[src/rtl/gen_pixel_multi.sv]
// Parametrised raster timing generator with selectable test patterns.
// Every output is registered from the same (cX,cY) pair, so all outputs stay mutually aligned.
module gen_pixel_multi #(
   parameter int WIDTH       = 640,
   parameter int HEIGHT      = 480,
   parameter int XFPORCH     = 16,
   parameter int XSYNC       = 96,
   parameter int XBLANK      = 160,
   parameter int YFPORCH     = 10,
   parameter int YSYNC       = 2,
   parameter int YBLANK      = 45,
   parameter int COOR_WIDTH  = 12,
   parameter bit HSYNC_POL   = 1'b1,
   parameter bit VSYNC_POL   = 1'b1,
   parameter int BANDS       = 4,
   parameter int CHECK_SHIFT = 5
) (
   input  logic                  pixclk,
   input  logic                  rst,
   input  logic                  en,
   input  logic [1:0]            mode,
   input  logic [23:0]           solid_rgb,
   output logic                  hSync,
   output logic                  vSync,
   output logic                  DrawArea,
   output logic [23:0]           pixel,
   output logic [COOR_WIDTH-1:0] xOut,
   output logic [COOR_WIDTH-1:0] yOut,
   output logic                  frame_start,
   output logic [15:0]           frame_cnt
);

   localparam int W2 = 2 * COOR_WIDTH;

   localparam logic [COOR_WIDTH-1:0] X_LAST = COOR_WIDTH'(WIDTH + XBLANK - 1);
   localparam logic [COOR_WIDTH-1:0] Y_LAST = COOR_WIDTH'(HEIGHT + YBLANK - 1);
   localparam logic [COOR_WIDTH-1:0] X_ACT  = COOR_WIDTH'(WIDTH);
   localparam logic [COOR_WIDTH-1:0] Y_ACT  = COOR_WIDTH'(HEIGHT);
   localparam logic [COOR_WIDTH-1:0] HS_BEG = COOR_WIDTH'(WIDTH + XFPORCH);
   localparam logic [COOR_WIDTH-1:0] HS_END = COOR_WIDTH'(WIDTH + XFPORCH + XSYNC);
   localparam logic [COOR_WIDTH-1:0] VS_BEG = COOR_WIDTH'(HEIGHT + YFPORCH);
   localparam logic [COOR_WIDTH-1:0] VS_END = COOR_WIDTH'(HEIGHT + YFPORCH + YSYNC);

   logic [COOR_WIDTH-1:0] r_cx;
   logic [COOR_WIDTH-1:0] r_cy;
   logic [1:0]            r_mode;
   logic [23:0]           r_solid;
   logic                  r_hsync;
   logic                  r_vsync;
   logic                  r_draw;
   logic [23:0]           r_pixel;
   logic [COOR_WIDTH-1:0] r_xout;
   logic [COOR_WIDTH-1:0] r_yout;
   logic                  r_fstart;
   logic [15:0]           r_fcnt;

   logic                  w_x_last;
   logic                  w_y_last;
   logic                  w_draw;
   logic                  w_hact;
   logic                  w_vact;
   logic [W2-1:0]         w_k;
   logic [7:0]            w_gray;
   logic [2:0]            w_bar;
   logic                  w_check;
   logic [23:0]           w_pattern;

   assign w_x_last = (r_cx == X_LAST);
   assign w_y_last = (r_cy == Y_LAST);
   assign w_draw   = (r_cx < X_ACT) && (r_cy < Y_ACT);
   assign w_hact   = (r_cx >= HS_BEG) && (r_cx < HS_END);
   assign w_vact   = (r_cy >= VS_BEG) && (r_cy < VS_END);

   // Band index and level are computed at double width so nothing is lost before the divide.
   assign w_k     = (W2'(r_cy) * W2'(BANDS)) / W2'(HEIGHT);
   assign w_gray  = 8'(W2'(255) - (w_k * W2'(255)) / W2'(BANDS - 1));
   assign w_bar   = 3'((W2'(r_cx) * W2'(8)) / W2'(WIDTH));
   assign w_check = r_cx[CHECK_SHIFT] ^ r_cy[CHECK_SHIFT];

   // NOTE: assign a default before the case so no path leaves w_pattern unassigned (no latch).
   always_comb begin
      w_pattern = r_solid;
      case (r_mode)
         2'd0:    w_pattern = {3{w_gray}};
         // Bar order white..black maps to r=~bar[1], g=~bar[2], b=~bar[0].
         2'd1:    w_pattern = {{8{~w_bar[1]}}, {8{~w_bar[2]}}, {8{~w_bar[0]}}};
         2'd2:    w_pattern = w_check ? 24'h000000 : 24'hffffff;
         default: w_pattern = r_solid;
      endcase
   end

   // NOTE: sequential state uses non-blocking assignments so every register samples pre-edge values.
   always_ff @(posedge pixclk) begin
      if (rst) begin
         r_cx     <= '0;
         r_cy     <= '0;
         r_mode   <= 2'd0;
         r_solid  <= 24'h0;
         r_hsync  <= ~HSYNC_POL;
         r_vsync  <= ~VSYNC_POL;
         r_draw   <= 1'b0;
         r_pixel  <= 24'h0;
         r_xout   <= '0;
         r_yout   <= '0;
         r_fstart <= 1'b0;
         r_fcnt   <= 16'h0;
      end else if (en) begin
         r_cx <= w_x_last ? '0 : r_cx + COOR_WIDTH'(1);
         if (w_x_last) begin
            r_cy <= w_y_last ? '0 : r_cy + COOR_WIDTH'(1);
         end
         // Pattern selection only changes across the frame wrap.
         if (w_x_last && w_y_last) begin
            r_mode  <= mode;
            r_solid <= solid_rgb;
            r_fcnt  <= r_fcnt + 16'd1;
         end
         r_hsync  <= w_hact ? HSYNC_POL : ~HSYNC_POL;
         r_vsync  <= w_vact ? VSYNC_POL : ~VSYNC_POL;
         r_draw   <= w_draw;
         r_pixel  <= w_draw ? w_pattern : 24'h0;
         r_xout   <= r_cx;
         r_yout   <= r_cy;
         r_fstart <= (r_cx == '0) && (r_cy == '0);
      end
   end

   assign hSync       = r_hsync;
   assign vSync       = r_vsync;
   assign DrawArea    = r_draw;
   assign pixel       = r_pixel;
   assign xOut        = r_xout;
   assign yOut        = r_yout;
   assign frame_start = r_fstart;
   assign frame_cnt   = r_fcnt;

endmodule

[config.mk]
export PLATFORM = ihp-sg13g2
export DESIGN_NAME = gen_pixel_multi
export DESIGN_NICKNAME = d
export VERILOG_FILES = /design/src/rtl/gen_pixel_multi.sv
export SDC_FILE = /design/constraint.sdc
export NUM_CORES = 1
export LEC_CHECK = 0
export BUFFER_PORTS_ARGS = -buffer_cell sg13g2_buf_2
export CORE_MARGIN = 25
export CORE_UTILIZATION = 40
export CTS_CLUSTER_SIZE = 4
export DETAILED_ROUTE_END_ITERATION = 6
export PLACE_DENSITY = 0.66
export SETUP_SLACK_MARGIN = 0.5
export SYNTH_ARGS = -nofsm -noshare
export SYNTH_HDL_FRONTEND = slang
export SYNTH_SLANG_ARGS = --single-unit
[constraint.sdc]
create_clock -name pixclk -period 4.8 [get_ports pixclk]
set_input_delay 0.96 -clock pixclk [delete_from_list [all_inputs] [get_ports pixclk]]
set_output_delay 0.96 -clock pixclk [all_outputs]
set_load 0.05 [all_outputs]
==> results of run 1 <==
-- layout by cell type (no fill, tap or decap), drive strengths merged --
master and instances:
inv 31, buf 233, and2 26, a221oi 28, nand3b 6, a21oi 104
nand2b 18, and3 14, nor4 19, or4 2, or2 6, a22oi 18
xor2 18, nor2b 9, and4 3, nand3 35, o21ai 70, nand4 11
dfrbpq 118, tiehi 118, mux2 4, xnor2 36, or3 5, nor3 26
a21o 14, nor2 115, nand2 176
-- final timing paths --
kind	startpoint	end	slack (ns)
max	r_cy[9]$_SDFFE_PP0P_	pixel[20]$_SDFFE_PP0P_	0.80
min	pixel[13]$_SDFFE_PP0P_	pixel[13]$_SDFFE_PP0P_	0.28
max reg2reg	r_cy[9]$_SDFFE_PP0P_	pixel[20]$_SDFFE_PP0P_	0.80
min reg2reg	pixel[13]$_SDFFE_PP0P_	pixel[13]$_SDFFE_PP0P_	0.28
-- logic make-up after synthesis --
kind of cell | after synthesis | share of synthesized area, %
muxes | 4 | 0.520
other | 1 | 0.0520
DFF | 118 | 41.4
buffers and inverters | 114 | 6.87
and+or+nand+nor | 471 | 28.7
AOI/OAI and AO/OA | 234 | 16.9
xor gates and xnor gates | 54 | 5.61
-- sequential cells by signal (all words and copies together) (netlist names), 2 cells and up --
signal	cells
r_solid	24
frame_cnt	16
xOut	12
r_mode	2
pixel	24
r_cy	12
yOut	12
r_cx	12
-- cell type report --
class | instances | area (sq um) | area share [%]
inverter | 21 | 114 | 0.671
sequential | 118 | 5780 | 33.9
clock inverter | 10 | 54.4 | 0.319
multi-input combinational | 763 | 7220 | 42.4
clock buffer | 49 | 1500 | 8.83
timing repair buffer | 184 | 1520 | 8.89
tie | 118 | 856 | 5.03
-- power breakdown --
group          switching (uW)  internal [uW]
sequential               7.88           1350
combinational            69.3           26.1
clock                     390            992
total                     467           2370
-- worst max-delay path, delay by kind of cell, from the launching register on --
kind	cells	cell delay [ns]
AOI/OAI and AO/OA	10	1.74
and+or+nand+nor	8	1.20
DFF	1	0.20
buffers and inverters	5	0.72
-- metrics by stage --
stage	power [uW]	worst slack, ns	cells	cell area, sq um
finish	2840	0.800	1263	17000
global route	2910	0.510	1263	17000
CTS	2850	0.653	1249	16900
detailed placement	1460	0.657	1190	15400
global placement	1460	0.832	1190	15400
floorplan	1430	1.65	1113	14800
-- metal layers --
| metal | up-vias | global-route usage [%] |
|---|---|---|
| Metal3 | 196 | 11.8 |
| Metal1 | 3909 | - |
| Metal4 | 2 | 0.157 |
| Metal2 | 3344 | 18.2 |
| Metal5 | - | 0 |
-- what timing repair did --
item | CTS | global route
hold buffers | 0 | 0
setup buffers | 0 | 14
resized for setup | 0 | 0
setup endpoints to repair | 0 | 18
==> reports/qor.yml, run 1 <==
tritoncts.num_buffers: 49
io-pin-count: 97
critPathMaxStageDelay_ns: 0.30
gp_routability_congestion: 0.517
timing.final.crit_period_ns: 4.00
cell_taking_the_most_area_after_synthesis: "dfrbpq_1"
fillerInstances: 2086
finalClockSkew_ns: 0.0201
cts_num_sinks: 118
worst_ep_arrival_time_ns: 4.24
timing.max_cap.violations: 0
top_area_cell_type_share_of_the_netlist_area_pct: 41.4
drt_iter0_drcs: 416
timing.setup.critical_path_class: "reg -> reg"
crit_path_end_kind: "flop"
status: "finished, violations left"
synth.ff_latch_count: 118
final_max_slew_viol_count: 0
critical_path_required_ns: 5.04
finalCoreUtilization_pct: 49.4
cp_slowest_cell: "nand3_1"
vdd.ir_drop.worst_v: 0.00652
port_buffers: 96
postSynthCellCount: 996
setup_viol: 0
drv_fanout: 1
top_count_cell_post_synth: "nand2_1"
floorplan.initialDensity_pct: 40.5
timing.final.hold_violations: 0
design.final.nets: 1284
placeable_core_area_sq_mm: 0.0345
final.hold.worst_slack_ns: 0.281
grt_first_pass_wirelength_microns: 48600
synth_top_flop_cell: "dfrbpq_1"
reg2regPathDepth: 23
flow.area_growth_from_synthesis_pct: 22.0
tritoncts: "done"
synth.avg_cell_area_sq_um: 14.0
synth.yosys.seq_area_share_pct: 41.4
clk_transition_reported_paths_ns: 0.03
max_freq_ghz: 0.250
totalNegativeSetupSlack_ns: 0
classification_of_the_worst_slack_hold_path: "reg -> reg"
drt_pass1_iterations: 5
n_antenna_cell: 0
cpMostUsedCell: "a221oi_1"
worst-path-max-fanout: 8
cts.path.max_buffers: 3
timing.final.crit_share_pct: 83.3
final_antenna_net_count: 0
dieArea_sq_mm: 0.0561
synth_cell_types: 35
grt_start_max_net_pins: 17
ctsHtreeMaxLevel: 5
synth_commonest_cells: "nand2_1 (175), dfrbpq_1 (118), nor2_1 (110)"
grt_setup_unrepaired: "false"
leakage_power_uw: 1.17
tap-cell-count: 0
place.detailed.hpwl_microns: 24300
via_per_inst: 5.90
wl_metal4_microns: 1190
leading_post_synthesis_cells_by_cell_area: "dfrbpq_1 (41%), nand2_1 (9.1%), a21oi_1 (6.8%)"
globalRoute.totalOverflow: 0
holdPathStages: 2
clk_root_buffer_cell: "buf_8"
clock_latency_ns: 0.38
maxUsedRoutingLayer: "Metal5"
number_of_antenna_violations_at_the_first_check_in_global_routing: 0
timing.critical_path.cells: "buf_1 -> buf_1 -> nor2b_1 -> a221oi_1 -> nand3_1 -> a21oi_1 -> or4_1 -> o21ai_1 -> a221oi_1 -> a21oi_1 -> o21ai_1 -> nand3_1 -> a221oi_1 -> buf_2 -> buf_1 -> nor3_2 -> o21ai_1 -> a221oi_1 -> buf_2 -> nor2_2 -> nor3_2 -> nand3b_1 -> a221oi_1"
synth.cell_area_sq_mm: 0.0140
fp-row-count: 49
maxSlewHeadroom_pct: 76.5
fp.dieW_microns: 237
metal3RoutedLength_microns: 13500
post-route-drc-count: 0
globalRouteTotalUtil_pct: 7.37
worstMarginPinSlew_ns: 0.590
yosysWarnings: 1
vias_in_the_first_global_route: 7610
setup.worst_path.start_class: "flop"
wl_per_cell_microns: 24.4
violations_in_the_final_reports: "fanout limit"
routed-via-count: 7451
finalWirelength_microns: 30800
wirelength_metal2_microns: 16000
power.density_cell_area_mw_per_mm2: 166
layout-drive-gt1-share_pct: 12.8
die_h_microns: 237
No activity file was read; power rests on OpenSTA's default activity.
==> inputs of run 2 (changes only) <==
clock period = 4 ns   (was 4.8 ns; I/O delays follow)
==> run 2 against run 1 <==
The flow still finishes with violations (fanout limit); fmax is 19% higher; hold slack better by 0.0028 ns; die area stayed put; non-clock buffer count is 62 higher; critical path type unchanged; largest cell class unchanged.
==> reports/qor.yml, run 2 (synthesis gave the netlist of run 1 again) <==
status: "finished, violations left"
violations_in_the_final_reports: "fanout limit"
clk_root_buffer_cell: "buf_8"
finalPower_uw: 3410  # +20%
post-route-drc-count: 0  # unchanged
fp-row-count: 49  # unchanged
layout-drive-gt1-share_pct: 15.5  # +2.7 points
timing.final.crit_period_ns: 3.36  # -0.637 ns
drt_pass1_iterations: 4  # -1
fp.dieW_microns: 237  # unchanged
clock_latency_ns: 0.37  # about the same
fillerInstances: 2043  # -2.1%
port_buffers: 96  # unchanged
number_of_antenna_violations_at_the_first_check_in_global_routing: 0  # unchanged
gp_routability_congestion: 0.519  # +0.43%
pre_cts_worst_setup_slack_ns: 0.159  # -0.498 ns
ctsHtreeMaxLevel: 5  # unchanged
design.final.nets: 1346  # +4.8%
crit_path_end_kind: "flop"
grt_first_pass_wirelength_microns: 49200  # +1.2%
routed-via-count: 7723  # +3.7%
mostFrequentLayoutCell: "nand2_1"
post-route-worst-setup-slack_ns: 0.638  # -0.163 ns
io-pin-count: 97  # unchanged
n_antenna_cell: 0  # unchanged
classification_of_the_worst_slack_hold_path: "reg -> reg"
p_sw_share_pct: 16.7  # +0.21 points
final.hold.worst_slack_ns: 0.284  # +0.00284 ns
die_h_microns: 237  # unchanged
drt_iter0_drcs: 533  # +28%
cp_slowest_cell: "dfrbpq_2"
wl_metal4_microns: 1290  # +8.4%
grt_start_max_net_pins: 17  # unchanged
placeable_core_area_sq_mm: 0.0345  # unchanged
crit_start: "r_cy[7]$_SDFFE_PP0P_"
cts_num_sinks: 118  # unchanged
via_per_inst: 5.83  # -1.2%
worstMarginPinSlew_ns: 0.524  # -0.0656 ns
flow.area_growth_from_synthesis_pct: 27.0
timing.max_cap.violations: 0  # unchanged
critPathMaxStageDelay_ns: 0.22  # -0.08 ns
timing.critical_path.cells: "buf_1 -> o21ai_1 -> a221oi_1 -> buf_1 -> nor4_2 -> or3_1 -> a22oi_1 -> buf_2 -> a21o_1 -> and4_2 -> o21ai_1 -> buf_1 -> a22oi_1 -> o21ai_1 -> nand3_1 -> nand3_1 -> nand3_1 -> nor2_2 -> nor3_2 -> nand3b_1 -> a221oi_1"
combPwrFrac_pct: 3.4  # about the same
timing.setup.critical_path_class: "reg -> reg"
most_frequent_cells_in_the_layout: "nand2_1 (175), buf_1 (122), tiehi (118), buf_2 (115), dfrbpq_1 (114)"
grt_setup_unrepaired: "true"
wirelength_metal2_microns: 16700  # +4.3%
setup_viol: 0  # unchanged
critical_path_required_ns: 4.22  # -0.82 ns
finalWirelength_microns: 31700  # +2.9%
wl_per_cell_microns: 23.9  # -1.9%
cts.path.max_buffers: 3  # unchanged
globalRoute.totalOverflow: 0  # unchanged
floorplan.initialDensity_pct: 40.5  # unchanged
timing.final.hold_violations: 0  # unchanged
metal3RoutedLength_microns: 13700  # +1.0%
worst_ep_arrival_time_ns: 3.59  # -0.65 ns
tritoncts: "done"
drv_fanout: 1  # unchanged
power.switching_uw: 570  # +22%
tritoncts.num_buffers: 49  # unchanged
internal_power_uw: 2840  # +20%
timing.final.crit_share_pct: 84.1  # +0.73 points
globalRouteTotalUtil_pct: 7.45  # +0.081 points
setup.worst_path.start_class: "flop"
place.detailed.hpwl_microns: 24100  # -0.98%
final_max_slew_viol_count: 0  # unchanged
vdd.ir_drop.worst_v: 0.00775  # +19%
maxSlewHeadroom_pct: 79.1  # +2.6 points
min-delay-start: "pixel[21]$_SDFFE_PP0P_"
finalClockSkew_ns: 0.00851  # -0.0116 ns
max_freq_ghz: 0.297  # +19%
sequentialPowerShare_pct: 47.7  # -0.2 points
power.density_cell_area_mw_per_mm2: 192  # +16%
dieArea_sq_mm: 0.0561  # unchanged
totalNegativeSetupSlack_ns: 0  # unchanged
tap-cell-count: 0  # unchanged
final_antenna_net_count: 0  # unchanged
worst-path-max-fanout: 7  # -1
leakage_power_uw: 1.14  # -2.6%
clk_transition_reported_paths_ns: 0.02  # about the same
clock_power_share_pct: 48.9  # about the same
worst_r2r_startpoint: "r_cy[7]$_SDFFE_PP0P_"
vias_in_the_first_global_route: 7644  # +0.45%
## run 2: repair_timing
item / CTS / global route
endpoints found under the hold margin: 0 / 0
setup buffers: 23 / 44
resized for setup: 4 / 44
hold buffers: 0 / 0
endpoints found under the setup margin: 18 / 18
pin swaps: 13 / 60
## run 2: area by class of cell
class	instances	area, sq um	share of cell area (%)
Clock buffer	49	1500	8.48
Clock inverter	10	54.4	0.307
Inverter	21	114	0.644
Multi-Input combinational cell	763	7300	41.2
Sequential cell	118	5790	32.6
Tie cell	118	856	4.83
Timing Repair Buffer	246	2120	12.0
## run 2: power groups by stage
stage | clock, uW | sequential (uW) | combinational [uW]
3_3_place_gp | 0 | 1640 | 113
6_report | 1670 | 1630 | 115
3_5_place_dp | 0 | 1640 | 114
2_1_floorplan | 0 | 1670 | 43.9
5_1_grt | 1750 | 1630 | 127
4_1_cts | 1680 | 1630 | 114
## run 2: stage by stage
| step | util (%) | instance area [sq um] | instances |
|---|---|---|---|
| 2_1_floorplan | - | 14800 | 1113 |
| 3_3_place_gp | 44.8 | 15400 | 1199 |
| 3_5_place_dp | 44.8 | 15400 | 1199 |
| 4_1_cts | 49.9 | 17200 | 1281 |
| 5_1_grt | 51.4 | 17700 | 1325 |
| 6_report | 51.4 | 17700 | 1325 |
## run 2: per-layer routing
metal | vias to the layer above | part of all wire, % | global-route usage (%)
Metal1 | 4030 | - | -
Metal2 | 3478 | 53 | 18.6
Metal3 | 215 | 43 | 11.9
Metal4 | 0 | 4.1 | 0.00784
Metal5 | - | 0 | 0
## run 2: final timing paths
path,end,slack (ns),cells past startpoint
max,pixel[20]$_SDFFE_PP0P_,0.64,21
min,pixel[21]$_SDFFE_PP0P_,0.28,2
max reg2reg,pixel[20]$_SDFFE_PP0P_,0.64,21
min reg2reg,pixel[21]$_SDFFE_PP0P_,0.28,2
## run 2: critical path: cells and delay by family, from the launching register on
kind / cells / cell delay, ns
AOI/OAI and AO/OA: 8 / 1.22
buffers and inverters: 4 / 0.48
DFF: 1 / 0.22
and+or+nand+nor: 9 / 1.33
==> inputs of run 3 (changes only) <==
PLACE_DENSITY = 0.68   (was 0.66)
clock period = 2.7 ns   (was 4 ns; I/O delays follow)
==> run 3 against run 2 <==
The run ends with fanout limit, setup timing unresolved; combinational power rose by 62%; first-iteration DRC count rose by 33%; largest power group unchanged; register-to-register slack got worse by 1.3 ns; worst setup slack got worse by 1.3 ns; hold slack got worse by 0.0054 ns; utilization rose by 7.8 points.
==> reports/qor.yml, run 3 (synthesis gave the netlist of run 1 again) <==
status: "finished, violations left"
violations_in_the_final_reports: "fanout limit, setup timing"
cpMostUsedCell: "a221oi_1"
dieArea_sq_mm: 0.0561  # unchanged
fp-row-count: 49  # unchanged
die_h_microns: 237  # unchanged
critPathMaxStageDelay_ns: 0.22  # about the same
timing.final.crit_period_ns: 3.37  # +0.0114 ns
hold_buffers: 0  # unchanged
cp_slowest_cell: "dfrbpq_2"
max_freq_ghz: 0.296  # -0.34%
crit_path_end_kind: "flop"
tritoncts.num_buffers: 49  # unchanged
routed-via-count: 8994  # +16%
tritoncts: "done"
floorplan.initialDensity_pct: 40.5  # unchanged
globalRoute.totalOverflow: 0  # unchanged
maxSlewHeadroom_pct: 88.2  # +9.1 points
flow.area_growth_from_synthesis_pct: 46.3
timing.final.hold_violations: 0  # unchanged
mostFrequentLayoutCell: "buf_1"
ctsHtreeMaxLevel: 5  # unchanged
classification_of_the_worst_slack_hold_path: "reg -> reg"
finalClockSkew_ns: 0.00783  # -0.000680 ns
layout-drive-gt1-share_pct: 22.5  # +6.9 points
pre_cts_worst_setup_slack_ns: -0.700  # -0.858 ns
finalCoreUtilization_pct: 59.2  # +7.8 points
tap-cell-count: 0  # unchanged
worst-path-max-fanout: 7  # unchanged
post-route-drc-count: 0  # unchanged
timing.max_cap.violations: 0  # unchanged
timing.critical_path.cells: "o21ai_1 -> a221oi_1 -> buf_1 -> and3_2 -> mux2_1 -> and2_2 -> a22oi_1 -> buf_2 -> nand3_1 -> and4_1 -> o21ai_1 -> nand3_1 -> a221oi_1 -> buf_2 -> buf_1 -> and3_1 -> o21ai_1 -> a221oi_1 -> buf_2 -> nor2_2 -> nand3_1 -> nand3b_1 -> buf_4 -> a221oi_1"
number_of_antenna_violations_at_the_first_check_in_global_routing: 0  # unchanged
grt_first_pass_wirelength_microns: 55800  # +13%
place.detailed.hpwl_microns: 25800  # +7.3%
timing.setup.critical_path_class: "reg -> reg"
fillerInstances: 1882  # -7.9%
cts_num_sinks: 118  # unchanged
grt_start_max_net_pins: 17  # unchanged
leakage_power_uw: 1.01  # -12%
timing.final.crit_share_pct: 125  # +41 points
clock_latency_ns: 0.37  # about the same
setup.worst_path.start_class: "flop"
n_antenna_cell: 0  # unchanged
totalNegativeSetupSlack_ns: -11.29  # -11.29 ns
port_buffers: 96  # unchanged
io-pin-count: 97  # unchanged
drt_iter0_drcs: 707  # +33%
critical_path_required_ns: 2.92  # -1.30 ns
drt_pass1_iterations: 5  # +1
globalRouteTotalUtil_pct: 8.42  # +0.97 points
grt_setup_unrepaired: "true"
design.final.nets: 1606  # +19%
power.density_cell_area_mw_per_mm2: 248  # +29%
layoutNonFillerInstCount: 1585  # +20%
final_antenna_net_count: 0  # unchanged
via_per_inst: 5.67  # -2.6%
gp_routability_congestion: 0.520  # +0.17%
finalPower_uw: 5080  # +49%
placeable_core_area_sq_mm: 0.0345  # unchanged
worstMarginPinSlew_ns: 0.295  # -0.229 ns
wl_per_cell_microns: 23.5  # -1.7%
finalWirelength_microns: 37300  # +18%
clk_transition_reported_paths_ns: 0.02  # about the same
vdd.ir_drop.worst_v: 0.0139  # +79%
vias_in_the_first_global_route: 8678  # +14%
cts.path.max_buffers: 3  # unchanged
dp_cells: 1366  # +14%
final_max_slew_viol_count: 0  # unchanged
setup_viol: 18  # +18
clk_root_buffer_cell: "buf_8"
post-route-worst-setup-slack_ns: -0.674  # -1.31 ns
worst_ep_arrival_time_ns: 3.60  # about the same
fp.dieW_microns: 237  # unchanged
most_frequent_cells_in_the_layout: "buf_1 (305), buf_2 (173), nand2_1 (146), tiehi (118), dfrbpq_1 (109)"
drv_fanout: 1  # unchanged
==> run 3: cell types whose count changed in the layout (fill, tap and decap cells not counted), moves of 9 or more <==
| cell | previous run | this run |
|---|---|---|
| buf_1 | 122 | 305 |
| buf_2 | 115 | 173 |
| nand2_1 | 175 | 146 |
| nand2_2 | 1 | 30 |
| a21oi_1 | 101 | 75 |
| a21oi_2 | 3 | 29 |
| buf_8 | 40 | 49 |
| nor2_1 | 109 | 100 |
| nor2_2 | 6 | 15 |
==> run 3: area by class of cell <==
cell class                 instances  area (sq um)  share of cell area (%)
sequential                       118          5800                    28.4
multi-input combinational        763          7620                    37.3
inverter                          21           114                   0.559
timing repair buffer             506          4490                    22.0
clock inverter                    10          54.4                   0.266
tie                              118           856                    4.19
clock buffer                      49          1500                    7.36
==> run 3: final timing paths <==
path / from / to / slack [ns] / cells after the start
setup / recovery: r_cy[6]$_SDFFE_PP0P_ / pixel[4]$_SDFFE_PP0P_ / -0.67 / 24
hold / removal: pixel[5]$_SDFFE_PP0P_ / pixel[5]$_SDFFE_PP0P_ / 0.28 / 2
setup reg to reg: r_cy[6]$_SDFFE_PP0P_ / pixel[4]$_SDFFE_PP0P_ / -0.67 / 24
hold reg to reg: pixel[5]$_SDFFE_PP0P_ / pixel[5]$_SDFFE_PP0P_ / 0.28 / 2
==> run 3: power by group <==
group | internal, uW | switching [uW]
logic | 52.1 | 134
registers | 2400 | 13.1
clock network | 1760 | 710
==> run 3: metal layers <==
layer | track usage [%] | routed length, microns | vias to the layer above
Metal5 | 0 | 28 | -
Metal2 | 22.0 | 20600 | 4116
Metal1 | - | - | 4552
Metal4 | 0.235 | 1710 | 3
Metal3 | 12.4 | 14900 | 323
==> run 3: critical path, delay by kind of cell (launching register included) <==
kind,cells,cell delay (ns)
AO/OA/AOI/OAI,8,1.14
buffers and inverters,6,0.72
flip-flops,1,0.22
multiplexers,1,0.20
AND/OR/NAND/NOR,9,0.93
==> run 3: metrics by stage <==
stage | instance area (sq um) | hold slack [ns]
detailed placement | 16700 | 0.277
global route | 20400 | 0.306
finish | 20400 | 0.278
global placement | 16700 | 0.277
floorplan | 14800 | 0.277
CTS | 19500 | 0.284
==> run 3: repair_timing <==
action                     in CTS  in global routing
pin swaps                      37                 47
resized for setup              45                148
setup buffers                 130                 30
setup endpoints to repair      23                 55
